$ cat config.mk
export PLATFORM = ihp-sg13g2
export DESIGN_NAME = block_row_judge
export DESIGN_NICKNAME = d
export VERILOG_FILES = /design/src/rtl/block_row_judge.sv
export SDC_FILE = /design/constraint.sdc
export NUM_CORES = 1
export LEC_CHECK = 0
export ABC_AREA = 1
export CAP_MARGIN = 10
export CORE_AREA = 22 22 109 176
export CTS_BUF_LIST = sg13g2_buf_8
export DETAILED_ROUTE_END_ITERATION = 8
export DIE_AREA = 0 0 131 198
export DONT_BUFFER_PORTS = 1
export PLACE_DENSITY = 0.68
export SYNTH_ARGS = -nofsm -noshare
export SYNTH_HDL_FRONTEND = slang
export SYNTH_SLANG_ARGS = --single-unit
$ cat constraint.sdc
create_clock -name clk -period 5.5 [get_ports clk]
set_input_delay 1.1 -clock clk [delete_from_list [all_inputs] [get_ports clk]]
set_output_delay 1.1 -clock clk [all_outputs]
set_load 0.1 [all_outputs]
$ cat src/rtl/block_row_judge.sv
// Player-side judge for the falling-block field: synchronises lane keys, scores hits against the
// bottom row and tracks misses and lives. Optional key debouncing is enabled with `define DEBOUNCE_EN.
module block_row_judge #(
  parameter logic [3:0]  LIVES_INIT = 4'd5,
  parameter int          SCORE_W    = 16,
  parameter logic [19:0] DB_CYCLES  = 20'd500000
) (
  input  logic               clk,
  input  logic               rst,
  input  logic               start,
  input  logic [63:0]        field,
  input  logic               shift_stb,
  input  logic [3:0]         keys,
  output logic [SCORE_W-1:0] score,
  output logic [7:0]         misses,
  output logic [3:0]         lives,
  output logic               game_over,
  output logic               hit_pulse,
  output logic               miss_pulse,
  output logic [7:0]         row_mask
);

  typedef enum logic [1:0] {S_IDLE, S_PLAY, S_OVER} state_t;

  state_t     state;
  logic [7:0] cur_row;
  logic [3:0] hit_mask;

  // Only the bottom row is judged here; the rest of the field goes to the display.
  logic unused_field;
  assign unused_field = ^field[63:8];

  // ---------------------------------------------------------------------------
  // Key synchroniser, optional debounce and rising-edge detect
  // ---------------------------------------------------------------------------
  logic [3:0] sync1, sync2, level, level_d, press;

  always_ff @(posedge clk) begin
    if (rst) begin
      sync1   <= '0;
      sync2   <= '0;
      level_d <= '0;
    end else begin
      sync1   <= keys;
      sync2   <= sync1;
      level_d <= level;
    end
  end

`ifdef DEBOUNCE_EN
  logic [19:0] db_cnt [4];
  logic [3:0]  db_level;

  // NOTE: only four counters, so resetting them is cheap and keeps reset from
  // leaking a half-counted key into the next game.
  always_ff @(posedge clk) begin
    if (rst) begin
      db_level <= '0;
      for (int i = 0; i < 4; i++) db_cnt[i] <= '0;
    end else begin
      for (int i = 0; i < 4; i++) begin
        if (sync2[i] == db_level[i]) begin
          db_cnt[i] <= '0;
        end else if (db_cnt[i] == DB_CYCLES - 20'd1) begin
          db_level[i] <= sync2[i];
          db_cnt[i]   <= '0;
        end else begin
          db_cnt[i] <= db_cnt[i] + 20'd1;
        end
      end
    end
  end

  assign level = db_level;
`else
  logic [19:0] unused_db_cycles;
  assign unused_db_cycles = DB_CYCLES;
  assign level = sync2;
`endif

  assign press = level & ~level_d;

  // ---------------------------------------------------------------------------
  // Per-cycle judgement
  // ---------------------------------------------------------------------------
  function automatic logic [2:0] pop4(input logic [3:0] v);
    return 3'(v[0]) + 3'(v[1]) + 3'(v[2]) + 3'(v[3]);
  endfunction

  logic [3:0]         occ, open_lane, hit_now, wrong, retire;
  logic [2:0]         n_hit, n_miss;
  logic [SCORE_W:0]   score_sum;
  logic [SCORE_W-1:0] score_next;
  logic [8:0]         miss_sum;
  logic [7:0]         misses_next;
  logic [3:0]         lives_next;

  // NOTE: every signal gets a value on every path, so no latch is inferred.
  always_comb begin
    for (int i = 0; i < 4; i++) occ[i] = cur_row[2*i] | cur_row[2*i+1];
    open_lane = occ & ~hit_mask;
    hit_now   = press & open_lane;
    wrong     = press & ~open_lane;
    // A lane hit in the same cycle as the shift is already credited.
    retire    = {4{shift_stb}} & occ & ~(hit_mask | hit_now);
    n_hit     = pop4(hit_now);
    n_miss    = pop4(wrong | retire);

    score_sum   = {1'b0, score} + (SCORE_W+1)'(n_hit);
    score_next  = score_sum[SCORE_W] ? '1 : score_sum[SCORE_W-1:0];
    miss_sum    = {1'b0, misses} + 9'(n_miss);
    misses_next = miss_sum[8] ? 8'hFF : miss_sum[7:0];
    lives_next  = (lives > 4'(n_miss)) ? lives - 4'(n_miss) : 4'd0;
  end

  // ---------------------------------------------------------------------------
  // Game FSM and counters
  // ---------------------------------------------------------------------------
  // NOTE: sequential state uses non-blocking assignments so every register
  // samples the pre-edge values computed above.
  always_ff @(posedge clk) begin
    if (rst) begin
      state      <= S_IDLE;
      score      <= '0;
      misses     <= '0;
      lives      <= '0;
      game_over  <= 1'b0;
      hit_pulse  <= 1'b0;
      miss_pulse <= 1'b0;
      cur_row    <= '0;
      hit_mask   <= '0;
    end else begin
      hit_pulse  <= 1'b0;
      miss_pulse <= 1'b0;
      case (state)
        S_IDLE, S_OVER: begin
          if (start) begin
            state     <= S_PLAY;
            score     <= '0;
            misses    <= '0;
            lives     <= LIVES_INIT;
            game_over <= 1'b0;
            cur_row   <= field[7:0];
            hit_mask  <= '0;
          end
        end
        S_PLAY: begin
          score      <= score_next;
          misses     <= misses_next;
          lives      <= lives_next;
          hit_pulse  <= |hit_now;
          miss_pulse <= |(wrong | retire);
          if (shift_stb) begin
            cur_row  <= field[7:0];
            hit_mask <= '0;
          end else begin
            hit_mask <= hit_mask | hit_now;
          end
          if (lives_next == 4'd0) begin
            state     <= S_OVER;
            game_over <= 1'b1;
          end
        end
        default: state <= S_IDLE;
      endcase
    end
  end

  assign row_mask = cur_row & ~{{2{hit_mask[3]}}, {2{hit_mask[2]}},
                                {2{hit_mask[1]}}, {2{hit_mask[0]}}};

endmodule
==> results of run 1 <==
[sequential cells by signal, summed over array words and instances (netlist names)]
| register | flops |
|---|---|
| state | 2 |
| sync1 | 4 |
| hit_pulse | 1 |
| miss_pulse | 1 |
| score | 16 |
| misses | 8 |
| game_over | 1 |
| level | 4 |
| cur_row | 8 |
| level_d | 4 |
| hit_mask | 4 |
| lives | 4 |
[power groups by stage]
stage / combinational, W / clock [W] / sequential [W]
floorplan: 0.000125 / 0 / 0.000624
global placement: 0.000143 / 0 / 0.000628
detailed placement: 0.000146 / 0 / 0.000628
CTS: 0.000147 / 0.000359 / 0.000624
global route: 0.000163 / 0.000380 / 0.000625
finish: 0.000147 / 0.000351 / 0.000623
[area by class of cell]
class                      count  area (sq um)  share of cell area
inverter                      47         266.7             0.04072
clock inverter                 7         38.10            0.005817
multi-input combinational    276          2544              0.3884
tie                           57         413.7             0.06316
clock buffer                  17         401.0             0.06122
timing repair buffer          13         94.35             0.01440
sequential                    57          2792              0.4263
[cell usage in the layout (no fill, tap or decap)]
cell | netlist | final
nor3_1 | 5 | 5
nand3b_1 | 2 | 2
nor3_2 | 3 | 3
buf_1 | 10 | 13
inv_2 | 3 | 3
nand3_1 | 31 | 31
xor2_1 | 5 | 5
inv_4 | 1 | 1
or2_1 | 1 | 1
a21oi_1 | 37 | 37
nand4_1 | 3 | 3
nor2_2 | 5 | 5
nor2_1 | 30 | 30
buf_8 | 2 | 17
nand2_1 | 72 | 72
and2_1 | 2 | 2
a21oi_2 | 4 | 4
tiehi | 1 | 57
nor2b_1 | 14 | 14
nand2_2 | 15 | 15
dfrbpq_1 | 57 | 57
o21ai_1 | 18 | 18
nor2b_2 | 4 | 4
xnor2_1 | 16 | 16
inv_1 | 43 | 50
nand2b_1 | 7 | 7
a22oi_1 | 2 | 2
[metal layers]
metal	wire length (microns)	part of all wire
Metal4	252	0.024
Metal5	0	0
Metal3	3956	0.38
Metal2	6136	0.59
[kinds of logic after synthesis]
kind of cell | Yosys count | synth area share
flip-flops | 57 | 0.4873
XOR/XNOR | 21 | 0.05320
buffers and inverters | 59 | 0.06745
AO/OA/AOI/OAI | 61 | 0.1010
other | 1 | 0.001267
AND/OR/NAND/NOR | 194 | 0.2897
[path summary, 6_finish.rpt]
kind	from	endpoint	depth (start not counted)
setup / recovery	shift_stb	misses[5]	18
hold / removal	sync1[3]	level[3]	1
setup reg to reg	score[0]	score[1]	18
hold reg to reg	sync1[3]	level[3]	1
[critical path, stage by stage]
cell	delay, ns
nand2_1	0.04
a21oi_1	0.12
or2_1	0.13
nand2_1	0.10
xnor2_1	0.11
nand2_1	0.06
nand2_1	0.13
nor2b_1	0.13
a21oi_1	0.12
nor2_1	0.11
a21oi_1	0.08
nor2_2	0.13
nand3_1	0.19
nor2_2	0.16
nand2_2	0.13
o21ai_1	0.07
nand2_1	0.06
nand2_1	0.04
[synthesized netlist by cell type, drive strengths merged]
master  instances
a21oi          41
a22oi           2
and2            2
buf            12
dfrbpq         57
inv            47
nand2          87
nand2b          7
nand3          31
nand3b          2
nand4           3
nor2           35
nor2b          18
nor3            8
o21ai          18
or2             1
tiehi           1
xnor2          16
xor2            5
[stage by stage]
step | hold slack (ns) | total power, W | instances | util | setup WS (ns)
global route | 0.2572 | 0.001167 | 474 | 0.4986 | 2.339
global placement | 0.2460 | 0.0007712 | 450 | 0.4652 | 2.435
CTS | 0.2548 | 0.001129 | 474 | 0.4986 | 2.593
floorplan | 0.2464 | 0.0007493 | 449 | - | 2.767
detailed placement | 0.2480 | 0.0007742 | 450 | 0.4652 | 2.356
finish | 0.2525 | 0.001121 | 474 | 0.4986 | 2.575
==> out/metrics.cfg, run 1 <==
[place]
gp_congestion=0.5271
placed_cell_area_sq_um=6111
post-dp-hpwl_microns=8203
port_buffers=0

[floorplan]
tap-cell-count=0
dieArea_sq_um=25940
start_util=0.4362
rows=40
fp.dieW_microns=131
core-area_sq_um=13140
io_pins=111
fp.dieH_microns=198

[power_and_ir_drop]
powerDensity_nw_per_um2=171.2
pwr-share-comb=0.131
p_switching_w=0.0002620
p_leak_nw=436.0
vdd_drop_max_mv=1.218
p_int_w=0.0008589
swShare=0.2336
pwr-share-clk=0.313
seqPwrFrac=0.555

[clock_network]
worstSkewPairLatency_ns=0.23
clock-root-buffer=buf_8
cts_hold_buf=0
cts_sinks=57
clock_path_buffers=2
cts.clk_slew.worst_paths_ns=0.03
cts_htree_levels=4
cts_buffers=17
post_cts.repair.setup_buffers=0
cts_tree=built
cts_resized=0

[timing]
period_share=0.5319
rsz0062_at_grt=no
tightestPinTransition_ns=0.8643
final-max-slew-violation-count=0
final-setup-viol-count=0
finalHoldViolCount=0
drv_fanout=1
relSlewSlack=0.6553
finalSetupTns_ns=0
period_minus_slack_ns=2.925
skew_ns=0.007623
timing.fmax_ghz=0.3418

[flow_run]
maxCapViolations=0

[global_routing]
grt_pass1_vias=2364
grt_pass1_wl_microns=16110
use_metal2=0.1644
gr-total-overflow=0
metal4_usage=0
antenna_found_initial=0
busiest_layer=Metal2
grt_max_degree=22
grt_use_total=0.05789
grt_use_metal3=0.07860

[yosys]
ys_ff_latch=57
syn_avg_cell_area_sq_um=14.58
synth_area_leader_cell=dfrbpq_1
synth.top_cell.area_share=0.4873
synth_area_leaders=dfrbpq_1, nand2_1, a21oi_1, nand3_1, inv_1
synth_cells=393
yosysSeqAreaShare=0.4873
yosysWarnings=1
syn-cell-area_sq_um=5730
synth_cell_types=27

[route]
drc=0
drt_iter0_drc=152
drt_pass1_iterations=4
antenna_left=0
vias=2505
avgRoutedWirePerCell_microns=21.82
drt_wl_total_microns=10350
drt-vias-per-instance=5.285

[worst_setup_path]
path_class=in -> reg
cp-start-kind=primary input
r2r_slack_ns=2.64
cp.arrival_ns=3.03
worst-path-max-fanout=5
crit_path_end_kind=register
cp.required_ns=5.61

[final_layout]
drive_gt1_frac=0.1097
layout.nets=541
area_growth_pct=14.31
nFillCells=790
antenna_cells=0
design_area_sq_um=6550

[outcome]
violations=fanout limit
status=finished with violations

[worst_hold_path]
hold_path_class=reg -> reg

Power figures use the tool's default switching activity.
==> inputs of run 2 (changes only) <==
==> constraint.sdc (replaced) <==
create_clock -name clk -period 2.9 [get_ports clk]
set_input_delay 0.58 -clock clk [delete_from_list [all_inputs] [get_ports clk]]
set_output_delay 0.58 -clock clk [all_outputs]
set_load 0.1 [all_outputs]
==> run 2 against run 1 <==
  * The flow still finishes with violations (fanout limit)
  * Sequential power increased by 89%
  * Combinational power grew 93%
  * Non-clock buffer count rose by 8
  * Largest cell class unchanged
  * Largest power group unchanged
==> out/metrics.cfg, run 2 (synthesis gave the netlist of run 1 again) <==
[final_layout]
largest_register=score
mostFrequentLayoutCell=nand2_1
final_cell_mix=nand2_1, dfrbpq_1, tiehi
utilization=0.5032  ; +0.004558
drive_gt1_frac=0.1100  ; +0.0002539
largest_reg_flops=16  ; unchanged
antenna_cells=0  ; unchanged
area_growth_pct=15.36
nFillCells=771  ; -2.4%
layout.nets=549  ; +1.5%
fin_cells=482  ; +1.7%
reg_top3=score (16), cur_row (8), misses (8)

[clock_network]
cts_buffers=17  ; unchanged
cts_hold_buf=0  ; unchanged
cts_sinks=57  ; unchanged
clock_path_buffers=2  ; unchanged
cts_htree_levels=4  ; unchanged
cts.clk_slew.worst_paths_ns=0.03  ; about the same
post_cts.repair.setup_buffers=0  ; unchanged
clock-root-buffer=buf_8
cts_resized=0  ; unchanged
worstSkewPairLatency_ns=0.22  ; about the same
cts_tree=built

[global_routing]
metal4_usage=0.002175  ; +0.002175
grt_use_total=0.05777  ; -0.0001166
antenna_found_initial=0  ; unchanged
grt_use_metal3=0.08184  ; +0.003241
grt_pass1_wl_microns=16120  ; about the same
grt_max_degree=22  ; unchanged
grt_pass1_vias=2437  ; +3.1%
gr-total-overflow=0  ; unchanged
use_metal2=0.1573  ; -0.007069
busiest_layer=Metal2

[worst_setup_path]
crit_path_start=level[2]
crit_path_end_kind=register
cp.required_ns=3.00  ; -2.61 ns
cp.arrival_ns=2.69  ; -0.34 ns
path_class=reg -> reg
worst-path-max-fanout=8  ; +3
worstPathCellList=inv_1, nor2_1, nand2_2, inv_2, a21oi_1, xnor2_1, nor2b_2, nor2b_2, nor3_2, nand3_1, nor3_2, nand3_1, nor3_2, nand3_1, nor2_2, nand2_2, buf_2, nand2_1, nand2_1, nand2_1
cp_slowest_cell=nand3_1
cpPeakStageDelay_ns=0.19  ; about the same
cp-start-kind=register
worstReg2RegStart=level[2]

[place]
pre_cts_slack_ns=0.2499  ; -2.106 ns
post-dp-hpwl_microns=8296  ; +1.1%
place_inst=458  ; +1.8%
port_buffers=0  ; unchanged
gp_congestion=0.5270  ; about the same

[power_and_ir_drop]
p_total_w=0.002130  ; +90%
p_leak_nw=435.4  ; -0.14%
vdd_drop_max_mv=3.022  ; +150%
powerDensity_nw_per_um2=322.3  ; +88%

[floorplan]
fp.dieW_microns=131  ; unchanged
tap-cell-count=0  ; unchanged
core-area_sq_um=13140  ; unchanged
dieArea_sq_um=25940  ; unchanged
start_util=0.4362  ; unchanged
rows=40  ; unchanged
fp.dieH_microns=198  ; unchanged
io_pins=111  ; unchanged

[timing]
period_share=0.8923
skew_ns=0.002674  ; -0.004950 ns
final-setup-viol-count=0  ; unchanged
relSlewSlack=0.6567  ; +0.001387
rsz0062_at_grt=no
timing.fmax_ghz=0.3865
finalWorstSetupSlack_ns=0.3124  ; -2.262 ns
tightestPinTransition_ns=0.8608  ; -0.003478 ns
drv_fanout=1  ; unchanged
period_minus_slack_ns=2.588
finalSetupTns_ns=0  ; unchanged
finalHoldViolCount=0  ; unchanged
final-max-slew-violation-count=0  ; unchanged

[route]
drt_iter0_drc=97  ; -36%
drt_wl_total_microns=10230  ; -1.1%
antenna_left=0  ; unchanged
drt_pass1_iterations=4  ; unchanged
avgRoutedWirePerCell_microns=21.23  ; -2.7%
drt-vias-per-instance=5.261  ; -0.44%
vias=2536  ; +1.2%
drc=0  ; unchanged

[outcome]
violations=fanout limit
status=finished with violations

[worst_hold_path]
hold_path_class=reg -> reg
hp-start=sync1[1]

[flow_run]
maxCapViolations=0  ; unchanged

run 2: cell types whose count changed in the layout (fill, tap and decap cells not counted):
cell,previous run,this run
buf_2,0,1
buf_1,13,20
run 2: final timing paths:
check	end	slack [ns]	cells past startpoint
worst min register to register	level[1]	0.25	1
worst min-delay path	level[1]	0.25	1
worst max-delay path	score[3]	0.31	20
worst max register to register	score[3]	0.31	20
run 2: report_power, final:
group / internal, W / total [W] / switching [W]
logic: 0.0000824 / 0.000284 / 0.000202
clock network: 0.000432 / 0.000668 / 0.000236
registers: 0.00112 / 0.00118 / 0.0000613
total: 0.00163 / 0.00213 / 0.000499
run 2: final cells by class:
class	instances	area (sq um)	area share
Inverter	47	266.7	0.04035
Multi-Input combinational cell	276	2544	0.3848
Sequential cell	57	2792	0.4225
Clock buffer	17	401.0	0.06066
Clock inverter	7	38.10	0.005764
Timing Repair Buffer	21	154.2	0.02333
Tie cell	57	413.7	0.06259
run 2: per-layer routing:
| layer | up-vias | wire length [microns] |
|---|---|---|
| Metal5 | - | 0 |
| Metal4 | 0 | 364 |
| Metal3 | 51 | 3928 |
| Metal2 | 1062 | 5939 |
| Metal1 | 1423 | - |
run 2: through the flow:
stage	area (sq um)	hold WS, ns
final	6610	0.2538
after global routing	6610	0.2608
after CTS	6608	0.2531
after detailed placement	6169	0.2463
after global placement	6169	0.2463
after floorplan	6136	0.2464
run 2: critical path: cells and delay by family, from the launching register on:
| kind | cells | cell delay (ns) |
|---|---|---|
| AO/OA/AOI/OAI | 1 | 0.11 |
| XOR/XNOR | 1 | 0.13 |
| buffers and inverters | 3 | 0.30 |
| flip-flops | 1 | 0.17 |
| AND/OR/NAND/NOR | 15 | 1.74 |
==> inputs of run 3 (changes only) <==
--- a/config.mk
+++ b/config.mk
@@ -7,12 +7,14 @@
 export LEC_CHECK = 0
 export ABC_AREA = 1
 export CAP_MARGIN = 10
+export CELL_PAD_IN_SITES_DETAIL_PLACEMENT = 1
+export CELL_PAD_IN_SITES_GLOBAL_PLACEMENT = 1
 export CORE_AREA = 22 22 109 176
 export CTS_BUF_LIST = sg13g2_buf_8
 export DETAILED_ROUTE_END_ITERATION = 8
 export DIE_AREA = 0 0 131 198
 export DONT_BUFFER_PORTS = 1
-export PLACE_DENSITY = 0.68
+export PLACE_DENSITY = 0.84
 export SYNTH_ARGS = -nofsm -noshare
 export SYNTH_HDL_FRONTEND = slang
 export SYNTH_SLANG_ARGS = --single-unit
==> run 3 against run 2 <==
  * The flow still finishes with violations (fanout limit)
  * Register-to-register slack about the same
  * Clock power about the same
  * Largest cell class unchanged
  * Critical endpoint is now score[0]
  * Routed wire length is 13% higher
  * Cell count unchanged
==> out/metrics.cfg, run 3 (synthesis gave the netlist of run 1 again) <==
[outcome]
status=finished with violations
violations=fanout limit

[worst_setup_path]
critical_path.top_delay_family=simple AND/OR/NAND/NOR gates
reg2reg_depth=20  ; unchanged
crit_top_cell=nand3_1
path_class=reg -> reg
path_buf_inv=3  ; unchanged
cp.required_ns=3.00  ; about the same
cpPeakStageDelay_ns=0.22  ; +0.03 ns
r2r_end=score[0]
r2r_slack_ns=0.31  ; about the same
worst-path-max-fanout=8  ; unchanged
crit_path_end_kind=register
cp.arrival_ns=2.70  ; about the same
worstPathCellList=inv_4, nor2b_2, nand3_1, inv_1, a21oi_1, xnor2_1, nor2b_2, nor2b_2, nor3_2, nand3_1, nor3_2, nand3_1, nor3_2, nand3_1, nor2_2, nand2_2, buf_2, nand2_1, nand2_1, nand2_1
worstReg2RegStart=hit_mask[0]
cp-start-kind=register
cp_slowest_cell=dfrbpq_1

[route]
avgRoutedWirePerCell_microns=24.05  ; +13%
drt_pass1_iterations=4  ; unchanged
drt_iter0_drc=101  ; +4.1%
antenna_left=0  ; unchanged
vias=2576  ; +1.6%
drt_wl_total_microns=11590  ; +13%
drt-vias-per-instance=5.344  ; +1.6%
drc=0  ; unchanged

[floorplan]
io_pins=111  ; unchanged
fp.dieW_microns=131  ; unchanged
rows=40  ; unchanged
core-area_sq_um=13140  ; unchanged
tap-cell-count=0  ; unchanged
dieArea_sq_um=25940  ; unchanged
start_util=0.4362  ; unchanged
fp.dieH_microns=198  ; unchanged

[timing]
final-setup-viol-count=0  ; unchanged
skew_ns=0.004668  ; +0.001994 ns
period_share=0.8934  ; +0.001133
timing.fmax_ghz=0.3860  ; -0.13%
relSlewSlack=0.6567  ; about the same
period_minus_slack_ns=2.591  ; +0.003285 ns
finalHoldViolCount=0  ; unchanged
drv_fanout=1  ; unchanged
tightestPinTransition_ns=0.8609  ; +0.00003397 ns
finalSetupTns_ns=0  ; unchanged
whs_ns=0.2538  ; -0.00003400 ns
final-max-slew-violation-count=0  ; unchanged

[power_and_ir_drop]
vdd_drop_max_mv=2.148  ; -29%
p_leak_nw=385.9  ; -11%
powerDensity_nw_per_um2=323.6  ; +0.40%

[clock_network]
cts_htree_levels=4  ; unchanged
clock_path_buffers=2  ; unchanged
cts_buffers=17  ; unchanged
cts.clk_slew.worst_paths_ns=0.03  ; about the same
clock-root-buffer=buf_8
worstSkewPairLatency_ns=0.23  ; about the same
cts_hold_buf=0  ; unchanged
cts_sinks=57  ; unchanged
cts_tree=built

[place]
port_buffers=0  ; unchanged
place_inst=456  ; -0.44%
post-dp-hpwl_microns=9178  ; +11%
gp_congestion=0.5144  ; -2.4%
placed_cell_area_sq_um=6154  ; -0.24%

[final_layout]
layout.nets=549  ; unchanged
utilization=0.5032  ; unchanged
mostFrequentLayoutCell=nand2_1
largest_register=score
nFillCells=953  ; +24%
design_area_sq_um=6610  ; unchanged
reg_top3=score (16), cur_row (8), misses (8)
largest_reg_flops=16  ; unchanged
antenna_cells=0  ; unchanged
drive_gt1_frac=0.1100  ; unchanged
final_cell_mix=nand2_1, dfrbpq_1, tiehi
area_growth_pct=15.36  ; unchanged
fin_cells=482  ; unchanged

[global_routing]
grt_pass1_wl_microns=18060  ; +12%
grt_use_total=0.06504  ; +0.007270
grt_pass1_vias=2665  ; +9.4%
gr-total-overflow=0  ; unchanged
grt_max_degree=22  ; unchanged
antenna_found_initial=0  ; unchanged

[worst_hold_path]
hold_path_end=level[0]
hp-start=sync1[0]
hold_path_class=reg -> reg
whs_path_depth=1  ; unchanged

[flow_run]
maxCapViolations=0  ; unchanged

[run 3: cell counts in the layout (fill, tap and decap cells not counted)]
No cell type changed its count.
[run 3: what timing repair did]
action | CTS | global route
gates resized for setup | 0 | 1
setup endpoints to repair | 0 | 8
setup buffers | 0 | 2
[run 3: metal layers]
metal	track usage	wire length (microns)
Metal2	0.1930	7270
Metal3	0.08211	4082
Metal4	0	236
Metal5	0	3
[run 3: final cells by class]
class,count,area [sq um],area share
flip-flops and latches,57,2792,0.4225
multi-input cells,276,2544,0.3848
tie cells,57,413.7,0.06259
clock buffers,17,401.0,0.06066
inverters,47,266.7,0.04035
repair buffers,21,154.2,0.02333
clock inverters,7,38.10,0.005764
[run 3: worst max path at each step]
stage	from	to	slack, ns	cells after the start
final	hit_mask[0]	score[0]	0.31	20
after global routing	level[0]	score[0]	-0.01	20
after CTS	hit_mask[0]	score[0]	0.21	20
after detailed placement	hit_mask[0]	score[0]	0.23	20
after global placement	hit_mask[0]	score[0]	0.31	20
after floorplan	score[0]	score[13]	0.55	18
[run 3: power by group]
group          switching (W)  internal, W
combinational       0.000211    0.0000815
sequential         0.0000622      0.00112
clock               0.000235     0.000432
total               0.000508      0.00163
[run 3: per-stage QoR]
step	power, W	worst slack [ns]
after floorplan	0.001421	0.5513
after global placement	0.001467	0.3111
after detailed placement	0.001479	0.2319
after CTS	0.002156	0.2145
after global routing	0.002223	-0.01001
final	0.002139	0.3091
